**config.mk**
```make
export PLATFORM = asap7
export DESIGN_NAME = spi_slave_core
export DESIGN_NICKNAME = d
export VERILOG_FILES = /design/src/rtl/spi_slave_core.sv
export SDC_FILE = /design/constraint.sdc
export NUM_CORES = 1
export LEC_CHECK = 0
export ABC_CLOCK_PERIOD_IN_PS = 840
export BUFFER_PORTS_ARGS = -buffer_cell BUFx2_ASAP7_75t_R
export CAP_MARGIN = 20
export CORE_ASPECT_RATIO = 0.5
export CORE_MARGIN = 1.5
export CORE_UTILIZATION = 46
export CORNER = TC
export CTS_CLUSTER_DIAMETER = 20
export DETAILED_ROUTE_END_ITERATION = 16
export GPL_TIMING_DRIVEN = 1
export PLACE_DENSITY = 0.73
export SYNTH_ARGS = -nofsm -noshare
export SYNTH_HDL_FRONTEND = slang
export SYNTH_SLANG_ARGS = --single-unit
```
**constraint.sdc**
```tcl
# times in ps, capacitances in fF
create_clock -name clk_i -period 840 [get_ports clk_i]
set_input_delay 42 -clock clk_i [delete_from_list [all_inputs] [get_ports clk_i]]
set_output_delay 42 -clock clk_i [all_outputs]
set_load 1 [all_outputs]
```
**src/rtl/spi_slave_core.sv**
```systemverilog
// spi_slave_core: SPI target-side shift engine.
// Synchronizes SCK/NSS/MOSI into clk_i, detects SCK edges digitally and
// shifts 8/16/24/32-bit words with selectable CPOL/CPHA and bit order.
// A one-entry TX holding register feeds the shifter and a one-entry RX
// holding register presents received words.
// Optional feature macro: SPI_SLAVE_ERR_EN adds err_clr_i, ovr_o, udr_o
// (sticky overrun/underrun flags).
`ifndef SPI_DATA_WIDTH
`define SPI_DATA_WIDTH 32
`endif

module spi_slave_core #(
  parameter int SYNC_STAGES = 2
) (
  input  logic                       clk_i,
  input  logic                       rst_n_i,
  input  logic                       lsb_i,
  input  logic                       cpol_i,
  input  logic                       cpha_i,
  input  logic [1:0]                 dtb_i,
  output logic                       busy_o,
  input  logic                       tx_valid_i,
  output logic                       tx_ready_o,
  input  logic [`SPI_DATA_WIDTH-1:0] tx_data_i,
  output logic                       rx_valid_o,
  input  logic                       rx_ready_i,
  output logic [`SPI_DATA_WIDTH-1:0] rx_data_o,
  input  logic                       spi_sck_i,
  input  logic                       spi_nss_i,
  input  logic                       spi_mosi_i,
  output logic                       spi_miso_o
`ifdef SPI_SLAVE_ERR_EN
  ,
  input  logic                       err_clr_i,
  output logic                       ovr_o,
  output logic                       udr_o
`endif
);

  localparam int W = `SPI_DATA_WIDTH;

  typedef enum logic {IDLE = 1'b0, XFER = 1'b1} state_e;

  // word length in bits from the dtb code: 8, 16, 24, 32
  function automatic logic [5:0] nbits_of(input logic [1:0] dtb);
    nbits_of = {1'b0, dtb, 3'b000} + 6'd8;
  endfunction

  // bit presented on MISO for a right-aligned word of n bits
  function automatic logic out_bit(input logic [W-1:0] v, input logic lsb,
                                   input logic [5:0] n);
    logic [4:0] idx;
    idx = 5'(n - 6'd1);
    out_bit = lsb ? v[0] : v[idx];
  endfunction

  // insert one received bit; LSB-first enters at bit n-1 and moves right
  function automatic logic [W-1:0] rx_insert(input logic [W-1:0] v, input logic b,
                                             input logic lsb, input logic [5:0] n);
    logic [W-1:0] t;
    logic [4:0]   idx;
    idx = 5'(n - 6'd1);
    if (lsb) begin
      t      = v >> 1;
      t[idx] = b;
    end else begin
      t = {v[W-2:0], b};
    end
    rx_insert = t;
  endfunction

  logic [SYNC_STAGES-1:0] sck_sync_q, nss_sync_q, mosi_sync_q;
  logic sck_prev_q, nss_prev_q, mosi_q;
  logic sck_rise_q, sck_fall_q, nss_fall_q, nss_rise_q;

  state_e         state_q, state_d;
  logic           tx_full_q, tx_full_d;
  logic [W-1:0]   tx_hold_q, tx_hold_d;
  logic [W-1:0]   tx_sh_q, tx_sh_d;
  logic [W-1:0]   rx_sh_q, rx_sh_d;
  logic [5:0]     cnt_q, cnt_d;
  logic [5:0]     nbits_q, nbits_d;
  logic           lsb_q, lsb_d, cpol_q, cpol_d, cpha_q, cpha_d;
  logic           sampled_q, sampled_d;
  logic           miso_q, miso_d;
  logic           rx_valid_q, rx_valid_d;
  logic [W-1:0]   rx_data_q, rx_data_d;

  logic           load, push, lead, trail, samp, shft, tx_write;
  logic [W-1:0]   rx_word, load_word, tx_shifted;
  logic [5:0]     load_n;

  // pin synchronizers plus registered edge detection of SCK and NSS
  always_ff @(posedge clk_i or negedge rst_n_i) begin
    if (!rst_n_i) begin
      sck_sync_q  <= '0;
      nss_sync_q  <= '1;
      mosi_sync_q <= '0;
      sck_prev_q  <= 1'b0;
      nss_prev_q  <= 1'b1;
      mosi_q      <= 1'b0;
      sck_rise_q  <= 1'b0;
      sck_fall_q  <= 1'b0;
      nss_fall_q  <= 1'b0;
      nss_rise_q  <= 1'b0;
    end else begin
      sck_sync_q  <= {sck_sync_q[SYNC_STAGES-2:0], spi_sck_i};
      nss_sync_q  <= {nss_sync_q[SYNC_STAGES-2:0], spi_nss_i};
      mosi_sync_q <= {mosi_sync_q[SYNC_STAGES-2:0], spi_mosi_i};
      sck_prev_q  <= sck_sync_q[SYNC_STAGES-1];
      nss_prev_q  <= nss_sync_q[SYNC_STAGES-1];
      mosi_q      <= mosi_sync_q[SYNC_STAGES-1];
      sck_rise_q  <= sck_sync_q[SYNC_STAGES-1] & ~sck_prev_q;
      sck_fall_q  <= ~sck_sync_q[SYNC_STAGES-1] & sck_prev_q;
      nss_fall_q  <= ~nss_sync_q[SYNC_STAGES-1] & nss_prev_q;
      nss_rise_q  <= nss_sync_q[SYNC_STAGES-1] & ~nss_prev_q;
    end
  end

  // next-state: frame FSM, word load/shift/sample, TX and RX holding registers
  always_comb begin
    state_d    = state_q;
    tx_full_d  = tx_full_q;
    tx_hold_d  = tx_hold_q;
    tx_sh_d    = tx_sh_q;
    rx_sh_d    = rx_sh_q;
    cnt_d      = cnt_q;
    nbits_d    = nbits_q;
    lsb_d      = lsb_q;
    cpol_d     = cpol_q;
    cpha_d     = cpha_q;
    sampled_d  = sampled_q;
    miso_d     = miso_q;
    rx_valid_d = rx_valid_q;
    rx_data_d  = rx_data_q;
    load       = 1'b0;
    push       = 1'b0;
    load_n     = nbits_of(dtb_i);
    load_word  = tx_full_q ? tx_hold_q : '0;
    rx_word    = rx_insert(rx_sh_q, mosi_q, lsb_q, nbits_q);
    tx_shifted = lsb_q ? (tx_sh_q >> 1) : (tx_sh_q << 1);
    lead       = cpol_q ? sck_fall_q : sck_rise_q;
    trail      = cpol_q ? sck_rise_q : sck_fall_q;
    samp       = cpha_q ? trail : lead;
    shft       = cpha_q ? lead : trail;
    tx_write   = tx_valid_i & ~tx_full_q;

    case (state_q)
      IDLE: begin
        if (nss_fall_q) begin
          state_d = XFER;
          load    = 1'b1;
        end
      end
      XFER: begin
        if (nss_rise_q) begin
          state_d = IDLE;
          cnt_d   = '0;
          miso_d  = 1'b0;
          tx_sh_d = '0;
          rx_sh_d = '0;
        end else if (samp) begin
          rx_sh_d   = rx_word;
          sampled_d = 1'b1;
          cnt_d     = cnt_q - 6'd1;
          if (cnt_q == 6'd1) begin
            push = 1'b1;
            load = 1'b1;
          end
        end else if (shft && sampled_q) begin
          // a shift edge before the word's first sample keeps the loaded bit
          tx_sh_d = tx_shifted;
          miso_d  = out_bit(tx_shifted, lsb_q, nbits_q);
        end
      end
      default: state_d = IDLE;
    endcase

    if (load) begin
      lsb_d     = lsb_i;
      cpol_d    = cpol_i;
      cpha_d    = cpha_i;
      nbits_d   = load_n;
      cnt_d     = load_n;
      tx_sh_d   = load_word;
      miso_d    = out_bit(load_word, lsb_i, load_n);
      rx_sh_d   = '0;
      sampled_d = 1'b0;
      tx_full_d = 1'b0;
    end
    if (tx_write) begin
      tx_full_d = 1'b1;
      tx_hold_d = tx_data_i;
    end

    if (rx_valid_q && rx_ready_i) rx_valid_d = 1'b0;
    if (push && (!rx_valid_q || rx_ready_i)) begin
      rx_valid_d = 1'b1;
      rx_data_d  = rx_word;
    end
  end

  // state and datapath registers
  always_ff @(posedge clk_i or negedge rst_n_i) begin
    if (!rst_n_i) begin
      state_q    <= IDLE;
      tx_full_q  <= 1'b0;
      tx_hold_q  <= '0;
      tx_sh_q    <= '0;
      rx_sh_q    <= '0;
      cnt_q      <= '0;
      nbits_q    <= 6'd8;
      lsb_q      <= 1'b0;
      cpol_q     <= 1'b0;
      cpha_q     <= 1'b0;
      sampled_q  <= 1'b0;
      miso_q     <= 1'b0;
      rx_valid_q <= 1'b0;
      rx_data_q  <= '0;
    end else begin
      state_q    <= state_d;
      tx_full_q  <= tx_full_d;
      tx_hold_q  <= tx_hold_d;
      tx_sh_q    <= tx_sh_d;
      rx_sh_q    <= rx_sh_d;
      cnt_q      <= cnt_d;
      nbits_q    <= nbits_d;
      lsb_q      <= lsb_d;
      cpol_q     <= cpol_d;
      cpha_q     <= cpha_d;
      sampled_q  <= sampled_d;
      miso_q     <= miso_d;
      rx_valid_q <= rx_valid_d;
      rx_data_q  <= rx_data_d;
    end
  end

  assign busy_o     = (state_q == XFER);
  assign tx_ready_o = ~tx_full_q;
  assign rx_valid_o = rx_valid_q;
  assign rx_data_o  = rx_data_q;
  assign spi_miso_o = miso_q;

`ifdef SPI_SLAVE_ERR_EN
  logic ovr_q, udr_q, ovr_set, udr_set;
  assign udr_set = load & ~tx_full_q;
  assign ovr_set = push & rx_valid_q & ~rx_ready_i;

  // sticky error flags; a new event wins over a same-cycle clear
  always_ff @(posedge clk_i or negedge rst_n_i) begin
    if (!rst_n_i) begin
      ovr_q <= 1'b0;
      udr_q <= 1'b0;
    end else begin
      ovr_q <= ovr_set | (ovr_q & ~err_clr_i);
      udr_q <= udr_set | (udr_q & ~err_clr_i);
    end
  end

  assign ovr_o = ovr_q;
  assign udr_o = udr_q;
`endif

endmodule
```
==> results.tsv, run 1 <==
stage	metric	value	unit
clocking	Root Buffer	BUFx8	
global_route	vias in the first global route	7315	
die	Initial Util	47.0	%
placement	placed insts	1054	
timing	Relative slew margins	22.5	%
setup_path	Setup CP Type	reg2reg	
detailed_routing	DRC violations left	0	
logic_synthesis	Syn Inst Count	781	
timing	Slew Limit Fails	0	
setup_path	Reg2Reg Depth	7	
detailed_routing	drt wl/cell	1.87	um
placement	I/O Buffers	79	
global_route	Overall Global Routing Usage	7.32	%
global_route	largest net degree at the start of global routing	94	
clocking	H-tree Lvls	4	
setup_path	crit path max fanout	38	
final_layout	antenna cells	0	
logic_synthesis	syn avg cell area	0.150	sq um
clocking	Post-CTS Setup Inserts	0	
clocking	TritonCTS Buffers	17	
power	Cell Pwr Density	8830	nW/um^2
power	peak supply drop	2.85	mV
setup_path	Worst Path Required	899	ps
logic_synthesis	post-synthesis adder-cell area fraction	0	%
logic_synthesis	number of synthesized register bits	157	
clocking	Worst-path clk slew	13	ps
detailed_routing	WL final	2190	um
power	Pleak	91.8	nW
clocking	CTS tree	built	
setup_path	reg-to-reg startpoint	cpol_q	
timing	fmax	2180	MHz
timing	crit share post-route	54.6	%
flow_run	max_cap viols	0	
die	row count	41	
die	Die ar.	366	sq um
detailed_routing	remaining antenna violation count	0	
setup_path	r2r endpoint	rx_data_o[16]	
die	core area	250	sq um
logic_synthesis	Synth Cell Area	117	sq um
die	Ports	80	
logic_synthesis	warnings from Yosys	1	
setup_path	Worst setup EP type	flip-flop	
logic_synthesis	area share of the largest cell type after synthesis	50.7	%
timing	Final setup viols	0	
logic_synthesis	top post-synthesis cells by area	DFFASRHQNx1, OA21x2, NAND2x1, AO21x1, OAI22x1	
die	Die W	25.6	um
detailed_routing	routed via count	7949	
die	Die Y	14.3	um
run_status	failing checks	negative hold slack	
global_route	gr ovfl total	0	
clocking	Clk Latency, worst-skew pair	80	ps
detailed_routing	first-iteration detailed-routing DRC count	216	
logic_synthesis	sequential fraction of the synthesis area	50.7	%
worst_hold_path	hold crit path type	in2async	
placement	GPL Wtd Cong	0.554	
timing	minimum clock period after layout	459	ps
setup_path	Critical Path End	rx_data_o[16]	
final_layout	Area growth, synth to finish	20.7	%
logic_synthesis	unique cell type count in the Yosys netlist	37	
detailed_routing	routed length on M3	1090	um
final_layout	Post-Layout Cell Count	1169	
logic_synthesis	synth cell count leaders	DFFASRHQNx1, NAND2x1, OA21x2, INVx1, AO21x1	
clocking	# clock sinks	157	
timing	Max Clock Skew	7.68	ps
detailed_routing	Pre-antenna DRT Iters	4	
setup_path	FF-to-FF setup slack	381	ps
logic_synthesis	XOR/XNOR Fraction of Synth Area	0.422	%
detailed_routing	length of routed wiring on M2	840	um
detailed_routing	post-DR vias/cell	6.80	
run_status	outcome	finished with violations	
logic_synthesis	async set or reset register ratio after synthesis	100	%
setup_path	Worst Setup SP	cpol_q	
final_layout	share of layout cells above drive strength 1	36.1	%
timing	actual slew at the worst max-slew pin	248	ps
detailed_routing	top routing layer in use	M5	
timing	final hold vios	1	
logic_synthesis	compound-cell area share of the yosys netlist	25.0	%
placement	DP HPWL	1410	um
global_route	first-pass GRT wire length	3530	um
logic_synthesis	count leader, synth	DFFASRHQNx1	
setup_path	critical path arrival	517	ps
logic_synthesis	most common flop cell mapped by yosys	DFFASRHQNx1	
clocking	maximum clock path buffer count	2	
logic_synthesis	largest family of logic cells by synthesized area	compound AO/OA/AOI/OAI gates	
timing	RSZ-0062 raised after global routing	no	
detailed_routing	DR WL M4	155	um
final_layout	Post-layout nets	1118	
timing	hold slack final	-1.16	ps
logic_synthesis	leading area contributor after synthesis	DFFASRHQNx1	
timing	post-route setup TNS	0	ps
setup_path	CP Launch Type	flip-flop	
logic_synthesis	Simple-Gate Fraction of Synth Area	16.1	%
## state kept, by name, indices dropped and copies added, names as in the netlist, 2 cells and up
name	cells
rx_data_o	32
rx_sh_q	32
tx_hold_q	32
tx_sh_q	32
cnt_q	6
mosi_sync_q	2
nbits_q	2
nss_sync_q	2
sck_sync_q	2
## metrics by stage
stage                     area, sq um  total power [mW]  setup WS, ps  hold WS (ps)  util, %
after CTS                         140              1.25           390        0.0403     56.2
after floorplan                   124             0.912           530          15.3        -
after detailed placement          128             0.984           393          47.4     51.3
after global routing              142              1.30           367          1.77     56.7
after global placement            128             0.978           397          47.0     51.3
final                             142              1.25           381         -1.16     56.7
## cell families after synthesis
logic type / Yosys count
other: 1
buffers and inverters: 145
AND/OR/NAND/NOR: 213
AO/OA/AOI/OAI: 262
XOR/XNOR: 3
flip-flops: 157
## per-layer routing
metal	vias to the layer above	GRT usage, %
M7	-	0
M6	0	0
M5	0	3.12
M4	86	1.85
M3	406	14.2
M2	4441	16.9
M1	3016	-
## power by group
part / switching [mW] / total, mW / internal (mW)
registers: 0.0898 / 0.442 / 0.352
logic: 0.253 / 0.554 / 0.301
clock network: 0.101 / 0.255 / 0.155
total: 0.444 / 1.25 / 0.808
## repair_timing
action                                  in CTS  in global routing
endpoints found under the setup margin       0                  0
endpoints found under the hold margin       60                 11
gates resized for setup                      0                  0
hold buffers                                73                  8
## placed cells by master, fill, tap and decap left out, types with 2 or more instances in the layout
master	netlist	final
AO21x1	75	74
OR3x1	11	11
AO22x2	31	31
AND4x1	4	4
BUFx8	0	2
BUFx2	30	159
BUFx3	5	5
AND3x1	5	5
NAND2x1	99	99
OA31x2	2	2
OR2x2	3	3
NOR2x1	39	39
BUFx16f	0	17
AND2x4	2	2
DFFASRHQNx1	157	157
OA211x2	4	4
OAI21x1	3	3
TIEHIx1	1	157
AOI21x1	7	7
INVx5	0	3
INVx1	94	94
INVx3	0	6
BUFx10	0	2
INVx4	0	2
OR4x1	4	4
OA21x2	98	98
AND2x2	44	44
OAI22x1	36	36
## worst max-delay path, cell delays in order (launching register included)
cell	delay, ps
DFFASRHQNx1	75
XNOR2x1	35
AND2x2	26
OR3x1	33
OR4x1	117
BUFx3	83
NAND2x1	27
OA21x2	25
## how the worst min path moves through the flow
stage / from / endpoint / slack (ps)
finish: rst_n_i / tx_hold_q[6] / -1
floorplan: rst_n_i / nbits_q[3] / 15
CTS: tx_data_i[30] / tx_hold_q[30] / 0.04
detailed placement: sck_sync_q[0] / sck_sync_q[1] / 47
global placement: sck_sync_q[0] / sck_sync_q[1] / 47
global route: rst_n_i / tx_hold_q[6] / 2
## final cells by class
type	instances	area (sq um)
Clock buffer	20	5.89
Inverter	95	4.17
Tie cell	157	6.87
Timing Repair Buffer	168	13.0
Tap cell	82	2.39
Multi-Input combinational cell	478	48.8
Sequential cell	157	59.5
Clock inverter	12	1.04
Fill cell	1283	108
No activity file was read; power rests on OpenSTA's default activity.
==> inputs of run 2 (changes only) <==
--- a/config.mk
+++ b/config.mk
@@ -5,7 +5,8 @@
 export SDC_FILE = /design/constraint.sdc
 export NUM_CORES = 1
 export LEC_CHECK = 0
-export ABC_CLOCK_PERIOD_IN_PS = 840
+export ABC_AREA = 1
+export ABC_CLOCK_PERIOD_IN_PS = 380
 export BUFFER_PORTS_ARGS = -buffer_cell BUFx2_ASAP7_75t_R
 export CAP_MARGIN = 20
 export CORE_ASPECT_RATIO = 0.5
@@ -15,7 +16,7 @@
 export CTS_CLUSTER_DIAMETER = 20
 export DETAILED_ROUTE_END_ITERATION = 16
 export GPL_TIMING_DRIVEN = 1
-export PLACE_DENSITY = 0.73
+export PLACE_DENSITY = 0.75
 export SYNTH_ARGS = -nofsm -noshare
 export SYNTH_HDL_FRONTEND = slang
 export SYNTH_SLANG_ARGS = --single-unit
==> constraint.sdc (replaced) <==
# times in ps, capacitances in fF
create_clock -name clk_i -period 380 [get_ports clk_i]
set_input_delay 19 -clock clk_i [delete_from_list [all_inputs] [get_ports clk_i]]
set_output_delay 19 -clock clk_i [all_outputs]
set_load 1 [all_outputs]
==> run 2 against run 1 <==
Net effect: the run now ends clean; power is 100% higher; clock power grew 120%; core utilization increased by 0.94 points; clock skew rose by 0.85 ps; global-route usage rose by 0.56 points.
==> results.tsv, run 2 <==
stage	metric	value	unit	change
setup_path	Worst Path Required	435	ps	was 899 ps
power	sw frac	38.2	%	was 35.5%
die	row count	43		was 41
die	Die W	26.8	um	was 25.6 um
setup_path	cell family with most CP delay	buffers and inverters		was simple AND/OR/NAND/NOR gates
final_layout	share of layout cells above drive strength 1	28.5	%	was 36.1%
detailed_routing	first-iteration detailed-routing DRC count	260		was 216
setup_path	peak per-stage delay on the critical path	74	ps	was 117 ps
global_route	largest net degree at the start of global routing	73		was 94
clocking	maximum clock path buffer count	2		unchanged
detailed_routing	DRC violations left	0		unchanged
setup_path	Reg2Reg Depth	9		was 7
logic_synthesis	Synth Cell Area	131	sq um	was 117 sq um
timing	Relative slew margins	35.9	%	was 22.5%
final_layout	Post-layout nets	1352		was 1118
detailed_routing	drt wl/cell	1.81	um	was 1.87 um
global_route	first-pass GRT wire length	4210	um	was 3530 um
global_route	GR Util M2	18.0	%	was 16.9%
global_route	M3 usage	16.1	%	was 14.2%
die	Die Y	14.9	um	was 14.3 um
logic_synthesis	sequential fraction of the synthesis area	45.6	%	was 50.7%
power	Power Total	2.56	mW	was 1.25 mW
clocking	Worst-path clk slew	13	ps	about the same
placement	DP HPWL	1620	um	was 1410 um
placement	I/O Buffers	79		unchanged
detailed_routing	remaining antenna violation count	0		unchanged
global_route	gr ovfl total	0		unchanged
clocking	Post-CTS Setup Inserts	0		unchanged
logic_synthesis	count leader, synth	DFFASRHQNx1		unchanged
global_route	Overall Global Routing Usage	7.88	%	was 7.32%
clocking	post-cts sizing count	0		unchanged
die	Ports	80		unchanged
die	Die ar.	400	sq um	was 366 sq um
setup_path	reg-to-reg startpoint	cpha_q		was cpol_q
power	sequential fraction of design power	32.9	%	was 35.3%
final_layout	highest-count cells in the layout ignoring fill and taps	BUFx2, DFFASRHQNx1, TIEHIx1		unchanged
logic_synthesis	most common flop cell mapped by yosys	DFFASRHQNx1		unchanged
power	Cell Pwr Density	16000	nW/um^2	was 8830 nW/um^2
power	Clock power frac	21.7	%	was 20.4%
worst_hold_path	hold wc startpoint	tx_data_i[0]		
power	Comb power frac	45.3	%	was 44.3%
logic_synthesis	synth cell count leaders	DFFASRHQNx1, AO21x1, NOR2x1, NAND2x1, INVx1		was DFFASRHQNx1, NAND2x1, OA21x2, INVx1, AO21x1
detailed_routing	routed via count	9427		was 7949
power	internal cell power	1.58	mW	was 0.808 mW
detailed_routing	post-DR vias/cell	6.70		was 6.80
setup_path	Worst Setup SP	cpha_q		was cpol_q
placement	GPL Wtd Cong	0.533		was 0.554
power	Switch Pwr	0.976	mW	was 0.444 mW
logic_synthesis	syn avg cell area	0.135	sq um	was 0.150 sq um
logic_synthesis	Syn Inst Count	971		was 781
logic_synthesis	async set or reset register ratio after synthesis	100	%	unchanged
setup_path	Critical Path Stages	9		was 7
timing	crit share post-route	91.4	%	was 54.6%
die	Initial Util	47.2	%	was 47.0%
global_route	vias in the first global route	8971		was 7315
global_route	M4 Use GR	1.70	%	was 1.85%
logic_synthesis	unique cell type count in the Yosys netlist	23		was 37
setup_path	critical path arrival	402	ps	was 517 ps
timing	Slew Limit Fails	0		unchanged
logic_synthesis	number of synthesized register bits	157		unchanged
setup_path	CP Launch Type	flip-flop		unchanged
setup_path	crit-path cells	XOR2x2, NAND2x1, NAND2x1, OAI21x1, BUFx10, INVx1, NOR2x1, AOI21x1, OAI21x1		was XNOR2x1, AND2x2, OR3x1, OR4x1, BUFx3, NAND2x1, OA21x2
logic_synthesis	leading area contributor after synthesis	DFFASRHQNx1		unchanged
worst_hold_path	hold depth	5		
clocking	TritonCTS Buffers	17		unchanged
setup_path	CP max stage cell	DFFASRHQNx1		was OR4x1
clocking	Root Buffer	BUFx8		unchanged
clocking	H-tree Lvls	4		unchanged
timing	Max Clock Skew	8.53	ps	was 7.68 ps
logic_synthesis	area share of the largest cell type after synthesis	45.6	%	was 50.7%
clocking	Clk Latency, worst-skew pair	82	ps	was 80 ps
setup_path	Setup CP Type	reg2reg		unchanged
power	peak supply drop	6.26	mV	was 2.85 mV
placement	placed insts	1247		was 1054
final_layout	antenna cells	0		unchanged
detailed_routing	WL final	2540	um	was 2190 um
clocking	# clock sinks	157		unchanged
timing	minimum clock period after layout	347	ps	was 459 ps
setup_path	Worst setup EP type	flip-flop		unchanged
final_layout	Area growth, synth to finish	22.0	%	was 20.7%
timing	final hold vios	0		was 1
detailed_routing	Pre-antenna DRT Iters	4		unchanged
logic_synthesis	top post-synthesis cells by area	DFFASRHQNx1, AO21x1, NOR2x1, NAND2x1, OAI21x1		was DFFASRHQNx1, OA21x2, NAND2x1, AO21x1, OAI22x1
global_route	busiest grt layer	M2		unchanged
run_status	outcome	complete, no violations		was finished with violations
timing	actual slew at the worst max-slew pin	205	ps	was 248 ps
power	Pleak	117	nW	was 91.8 nW
setup_path	CP Buf/Inv Count	2		was 1
final_layout	Post-Layout Cell Count	1406		was 1169
die	core area	276	sq um	was 250 sq um
final_layout	most common cell after layout, fill and taps aside	BUFx2		unchanged
timing	fmax	2880	MHz	was 2180 MHz
timing	Final setup viols	0		unchanged
setup_path	crit path max fanout	72		was 38
flow_run	max_cap viols	0		unchanged
clocking	CTS tree	built		unchanged
timing	RSZ-0062 raised after global routing	no		unchanged
logic_synthesis	warnings from Yosys	1		unchanged
worst_hold_path	hold crit path type	in2reg		was in2async
timing	post-route setup TNS	0	ps	unchanged
==> run 2: kinds of logic (layout without fill, tap and decap cells) <==
kind of cell,count (synthesis),count (layout),synth area share (%)
compound gates,319,319,25.0
xor+xnor,5,5,0.614
buf+inv,172,365,7.50
flops,157,157,45.6
other cells,1,157,0.0335
simple gates,317,317,21.3
==> run 2: tightest hold or removal path, cell delays in order <==
cell    delay, ps
BUFx2          15
BUFx2          17
BUFx2          17
AO21x1         19
BUFx2          17
==> run 2: power by group through the flow <==
stage,combinational (mW),sequential (mW),clock (mW)
floorplan,0.966,0.824,0
global placement,1.07,0.847,0
detailed placement,1.08,0.850,0
CTS,1.16,0.842,0.563
global route,1.22,0.854,0.578
finish,1.16,0.842,0.556
==> run 2: path summary, 6_finish.rpt <==
kind | to | slack [ps]
setup reg to reg | spi_miso_o | 33
setup / recovery | spi_miso_o | 33
hold reg to reg | mosi_q | 45
max in group asynchronous | nss_sync_q[0] | 230
min in group asynchronous | nbits_q[3] | 16
hold / removal | tx_hold_q[0] | 8
==> run 2: metal layers <==
layer  share of wire (%)  wire, um  vias to the layer above
M1                     -         -                     3627
M6                     0         0                        0
M4                   9.4       238                       84
M2                    37       942                     5181
M3                    50      1280                      535
M7                     0         0                        -
M5                   3.4        86                        0
==> run 2: what timing repair did <==
item,in CTS,in global routing
setup endpoints to repair,0,0
hold buffers,128,0
hold endpoints to repair,89,0
==> run 2: area by class of cell <==
| class | instances | area, sq um |
|---|---|---|
| Sequential cell | 157 | 59.5 |
| Clock inverter | 9 | 0.729 |
| Multi-Input combinational cell | 641 | 61.3 |
| Fill cell | 1382 | 117 |
| Inverter | 101 | 4.45 |
| Tie cell | 157 | 6.87 |
| Tap cell | 86 | 2.51 |
| Clock buffer | 22 | 6.04 |
| Timing Repair Buffer | 233 | 18.0 |
==> run 2: through the flow <==
step / utilization, % / hold WS [ps] / instance area [sq um] / setup WS [ps]
after global routing: 57.7 / 5.23 / 159 / 17.3
after CTS: 57.7 / 4.61 / 159 / 31.7
after detailed placement: 51.8 / 24.6 / 143 / 36.1
after floorplan: - / -7.67 / 137 / 62.3
final: 57.7 / 8.47 / 159 / 32.8
after global placement: 51.8 / 24.4 / 143 / 39.6
==> inputs of run 3 (changes only) <==
==> constraint.sdc (replaced) <==
# times in ps, capacitances in fF
create_clock -name clk_i -period 380 [get_ports clk_i]
set_input_delay 57 -clock clk_i [delete_from_list [all_inputs] [get_ports clk_i]]
set_output_delay 57 -clock clk_i [all_outputs]
set_load 1 [all_outputs]
==> run 3 against run 2 <==
Net effect: clock power up 10%; maximum frequency up 1.9%; sequential power about the same; count of clock-buffer cells in the layout up 5; flip-flop and latch count unchanged; non-clock buffer count down 87; critical path depth down 1; clock skew up 3.9 ps; final cell count down 6.1%; combinational power down 6%; setup slack better by 6.5 ps; register-to-register slack better by 6 ps; critical endpoint is now tx_sh_q[25].
==> results.tsv, run 3 (synthesized netlist as in run 2, its figures left out) <==
stage	metric	value	unit	change
setup_path	peak per-stage delay on the critical path	74	ps	about the same
power	peak supply drop	5.96	mV	was 6.26 mV
power	internal cell power	1.59	mW	was 1.58 mW
final_layout	antenna cells	0		unchanged
final_layout	Post-Layout Cell Count	1320		was 1406
timing	Final setup viols	0		unchanged
die	Ports	80		unchanged
setup_path	most used cell, CP	NAND2x1		
detailed_routing	drt wl/cell	1.86	um	was 1.81 um
die	Die Y	14.9	um	unchanged
detailed_routing	routed via count	9033		was 9427
timing	minimum clock period after layout	341	ps	was 347 ps
setup_path	CP Buf/Inv Count	1		was 2
die	core area	276	sq um	unchanged
timing	fmax	2940	MHz	was 2880 MHz
setup_path	CP Launch Type	flip-flop		unchanged
setup_path	crit-path cells	XOR2x2, NAND2x1, NAND2x1, OAI21x1, BUFx10, NAND2x1, OA21x2, OAI21x1		was XOR2x2, NAND2x1, NAND2x1, OAI21x1, BUFx10, INVx1, NOR2x1, AOI21x1, OAI21x1
power	Pleak	112	nW	was 117 nW
final_layout	share of layout cells above drive strength 1	23.5	%	was 28.5%
placement	I/O Buffers	79		unchanged
final_layout	Area growth, synth to finish	17.8	%	was 22.0%
setup_path	Setup CP Type	reg2reg		unchanged
global_route	first-pass GRT wire length	4090	um	was 4210 um
clocking	Root Buffer	BUFx8		unchanged
clocking	H-tree Lvls	4		unchanged
clocking	post-cts sizing count	0		unchanged
run_status	outcome	complete, no violations		unchanged
global_route	M4 Use GR	2.47	%	was 1.70%
timing	hold slack final	1.87	ps	was 8.47 ps
power	sequential fraction of design power	33.0	%	was 32.9%
global_route	busiest grt layer	M2		unchanged
detailed_routing	Pre-antenna DRT Iters	4		unchanged
worst_hold_path	hold crit path type	in2async		was in2reg
setup_path	critical path arrival	396	ps	was 402 ps
timing	actual slew at the worst max-slew pin	169	ps	was 205 ps
global_route	Overall Global Routing Usage	7.68	%	was 7.88%
die	Initial Util	47.2	%	unchanged
power	sw frac	37.6	%	was 38.2%
die	Die W	26.8	um	unchanged
final_layout	Post-layout nets	1265		was 1352
detailed_routing	remaining antenna violation count	0		unchanged
clocking	Post-CTS Setup Inserts	0		unchanged
clocking	maximum clock path buffer count	2		unchanged
detailed_routing	WL final	2450	um	was 2540 um
clocking	Worst-path clk slew	13	ps	about the same
clocking	Clk Latency, worst-skew pair	85	ps	was 82 ps
clocking	# clock sinks	157		unchanged
flow_run	max_cap viols	0		unchanged
placement	placed insts	1247		unchanged
timing	Max Clock Skew	12.5	ps	was 8.53 ps
timing	Relative slew margins	47.3	%	was 35.9%
detailed_routing	first-iteration detailed-routing DRC count	253		was 260
global_route	largest net degree at the start of global routing	73		unchanged
global_route	gr ovfl total	0		unchanged
setup_path	CP max stage cell	DFFASRHQNx1		unchanged
clocking	CTS tree	built		unchanged
timing	crit share post-route	89.7	%	was 91.4%
die	Die ar.	400	sq um	unchanged
global_route	GR Util M2	17.7	%	was 18.0%
die	row count	43		unchanged
final_layout	highest-count cells in the layout ignoring fill and taps	DFFASRHQNx1, TIEHIx1, AO21x1		was BUFx2, DFFASRHQNx1, TIEHIx1
timing	final hold vios	0		unchanged
global_route	M3 usage	15.4	%	was 16.1%
setup_path	Worst setup EP type	flip-flop		unchanged
detailed_routing	post-DR vias/cell	6.84		was 6.70
timing	RSZ-0062 raised after global routing	no		unchanged
placement	placed cell area	143	sq um	unchanged
setup_path	Worst Path Required	435	ps	about the same
global_route	vias in the first global route	8509		was 8971
timing	post-route setup TNS	0	ps	unchanged
power	Clock power frac	24.1	%	was 21.7%
placement	DP HPWL	1640	um	was 1620 um
clocking	TritonCTS Buffers	17		unchanged
timing	Slew Limit Fails	0		unchanged
final_layout	post-route cell area	154	sq um	was 159 sq um
placement	GPL Wtd Cong	0.538		was 0.533
power	Switch Pwr	0.958	mW	was 0.976 mW
setup_path	crit path max fanout	72		unchanged
detailed_routing	DRC violations left	0		unchanged
power	Power Total	2.55	mW	was 2.56 mW
setup_path	cell family with most CP delay	flip-flops		was buffers and inverters
power	Comb power frac	42.9	%	was 45.3%
power	Cell Pwr Density	16500	nW/um^2	was 16000 nW/um^2
-- run 3: worst reg2reg max path: cells and delay by family, from the launching register on --
family                 cells  stage delay [ps]
AND/OR/NAND/NOR            3               91
XOR/XNOR                   1               38
buffers and inverters      1               47
flip-flops                 1               74
AO/OA/AOI/OAI              3               66
-- run 3: per-stage QoR --
stage | worst slack [ps] | utilization, %
after floorplan | 62.3 | -
after detailed placement | 40.6 | 51.8
after global placement | 41.5 | 51.8
after CTS | 41.6 | 55.7
final | 39.3 | 55.7
after global routing | 29.9 | 55.7
-- run 3: worst paths after layout --
kind / startpoint / endpoint / slack (ps) / cells past startpoint
setup / recovery: cpha_q / tx_sh_q[25] / 39 / 8
hold / removal: rst_n_i / tx_hold_q[3] / 2 / 2
setup reg to reg: cpha_q / tx_sh_q[25] / 39 / 8
hold reg to reg: mosi_sync_q[0] / mosi_sync_q[1] / 43 / 1
max in group asynchronous: rst_n_i / sampled_q / 251 / 3
min in group clk_i: lsb_i / lsb_q / 4 / 2
-- run 3: power by group through the flow --
stage	clock network (mW)	registers, mW	logic [mW]
2_1_floorplan	0	0.824	0.966
3_3_place_gp	0	0.847	1.07
3_5_place_dp	0	0.850	1.08
4_1_cts	0.620	0.842	1.09
5_1_grt	0.637	0.853	1.15
6_report	0.614	0.841	1.09
-- run 3: layer usage --
layer	share of wire (%)	up-vias	wire, um
M1	-	3454	-
M2	39	5041	963
M3	50	456	1230
M4	7.8	80	191
M5	2.9	2	72
M6	0	0	0
M7	0	-	0
-- run 3: repair_timing --
item,in CTS,in global routing
hold buffers,41,0
hold endpoints to repair,64,0
setup endpoints to repair,0,0
-- run 3: layout make-up --
type | instances | area, sq um
clock buffer | 27 | 7.16
clock inverter | 5 | 0.437
fill | 1423 | 123
inverter | 101 | 4.45
multi-input combinational | 641 | 61.3
sequential | 157 | 59.5
tap | 86 | 2.51
tie | 157 | 6.87
timing repair buffer | 146 | 11.7
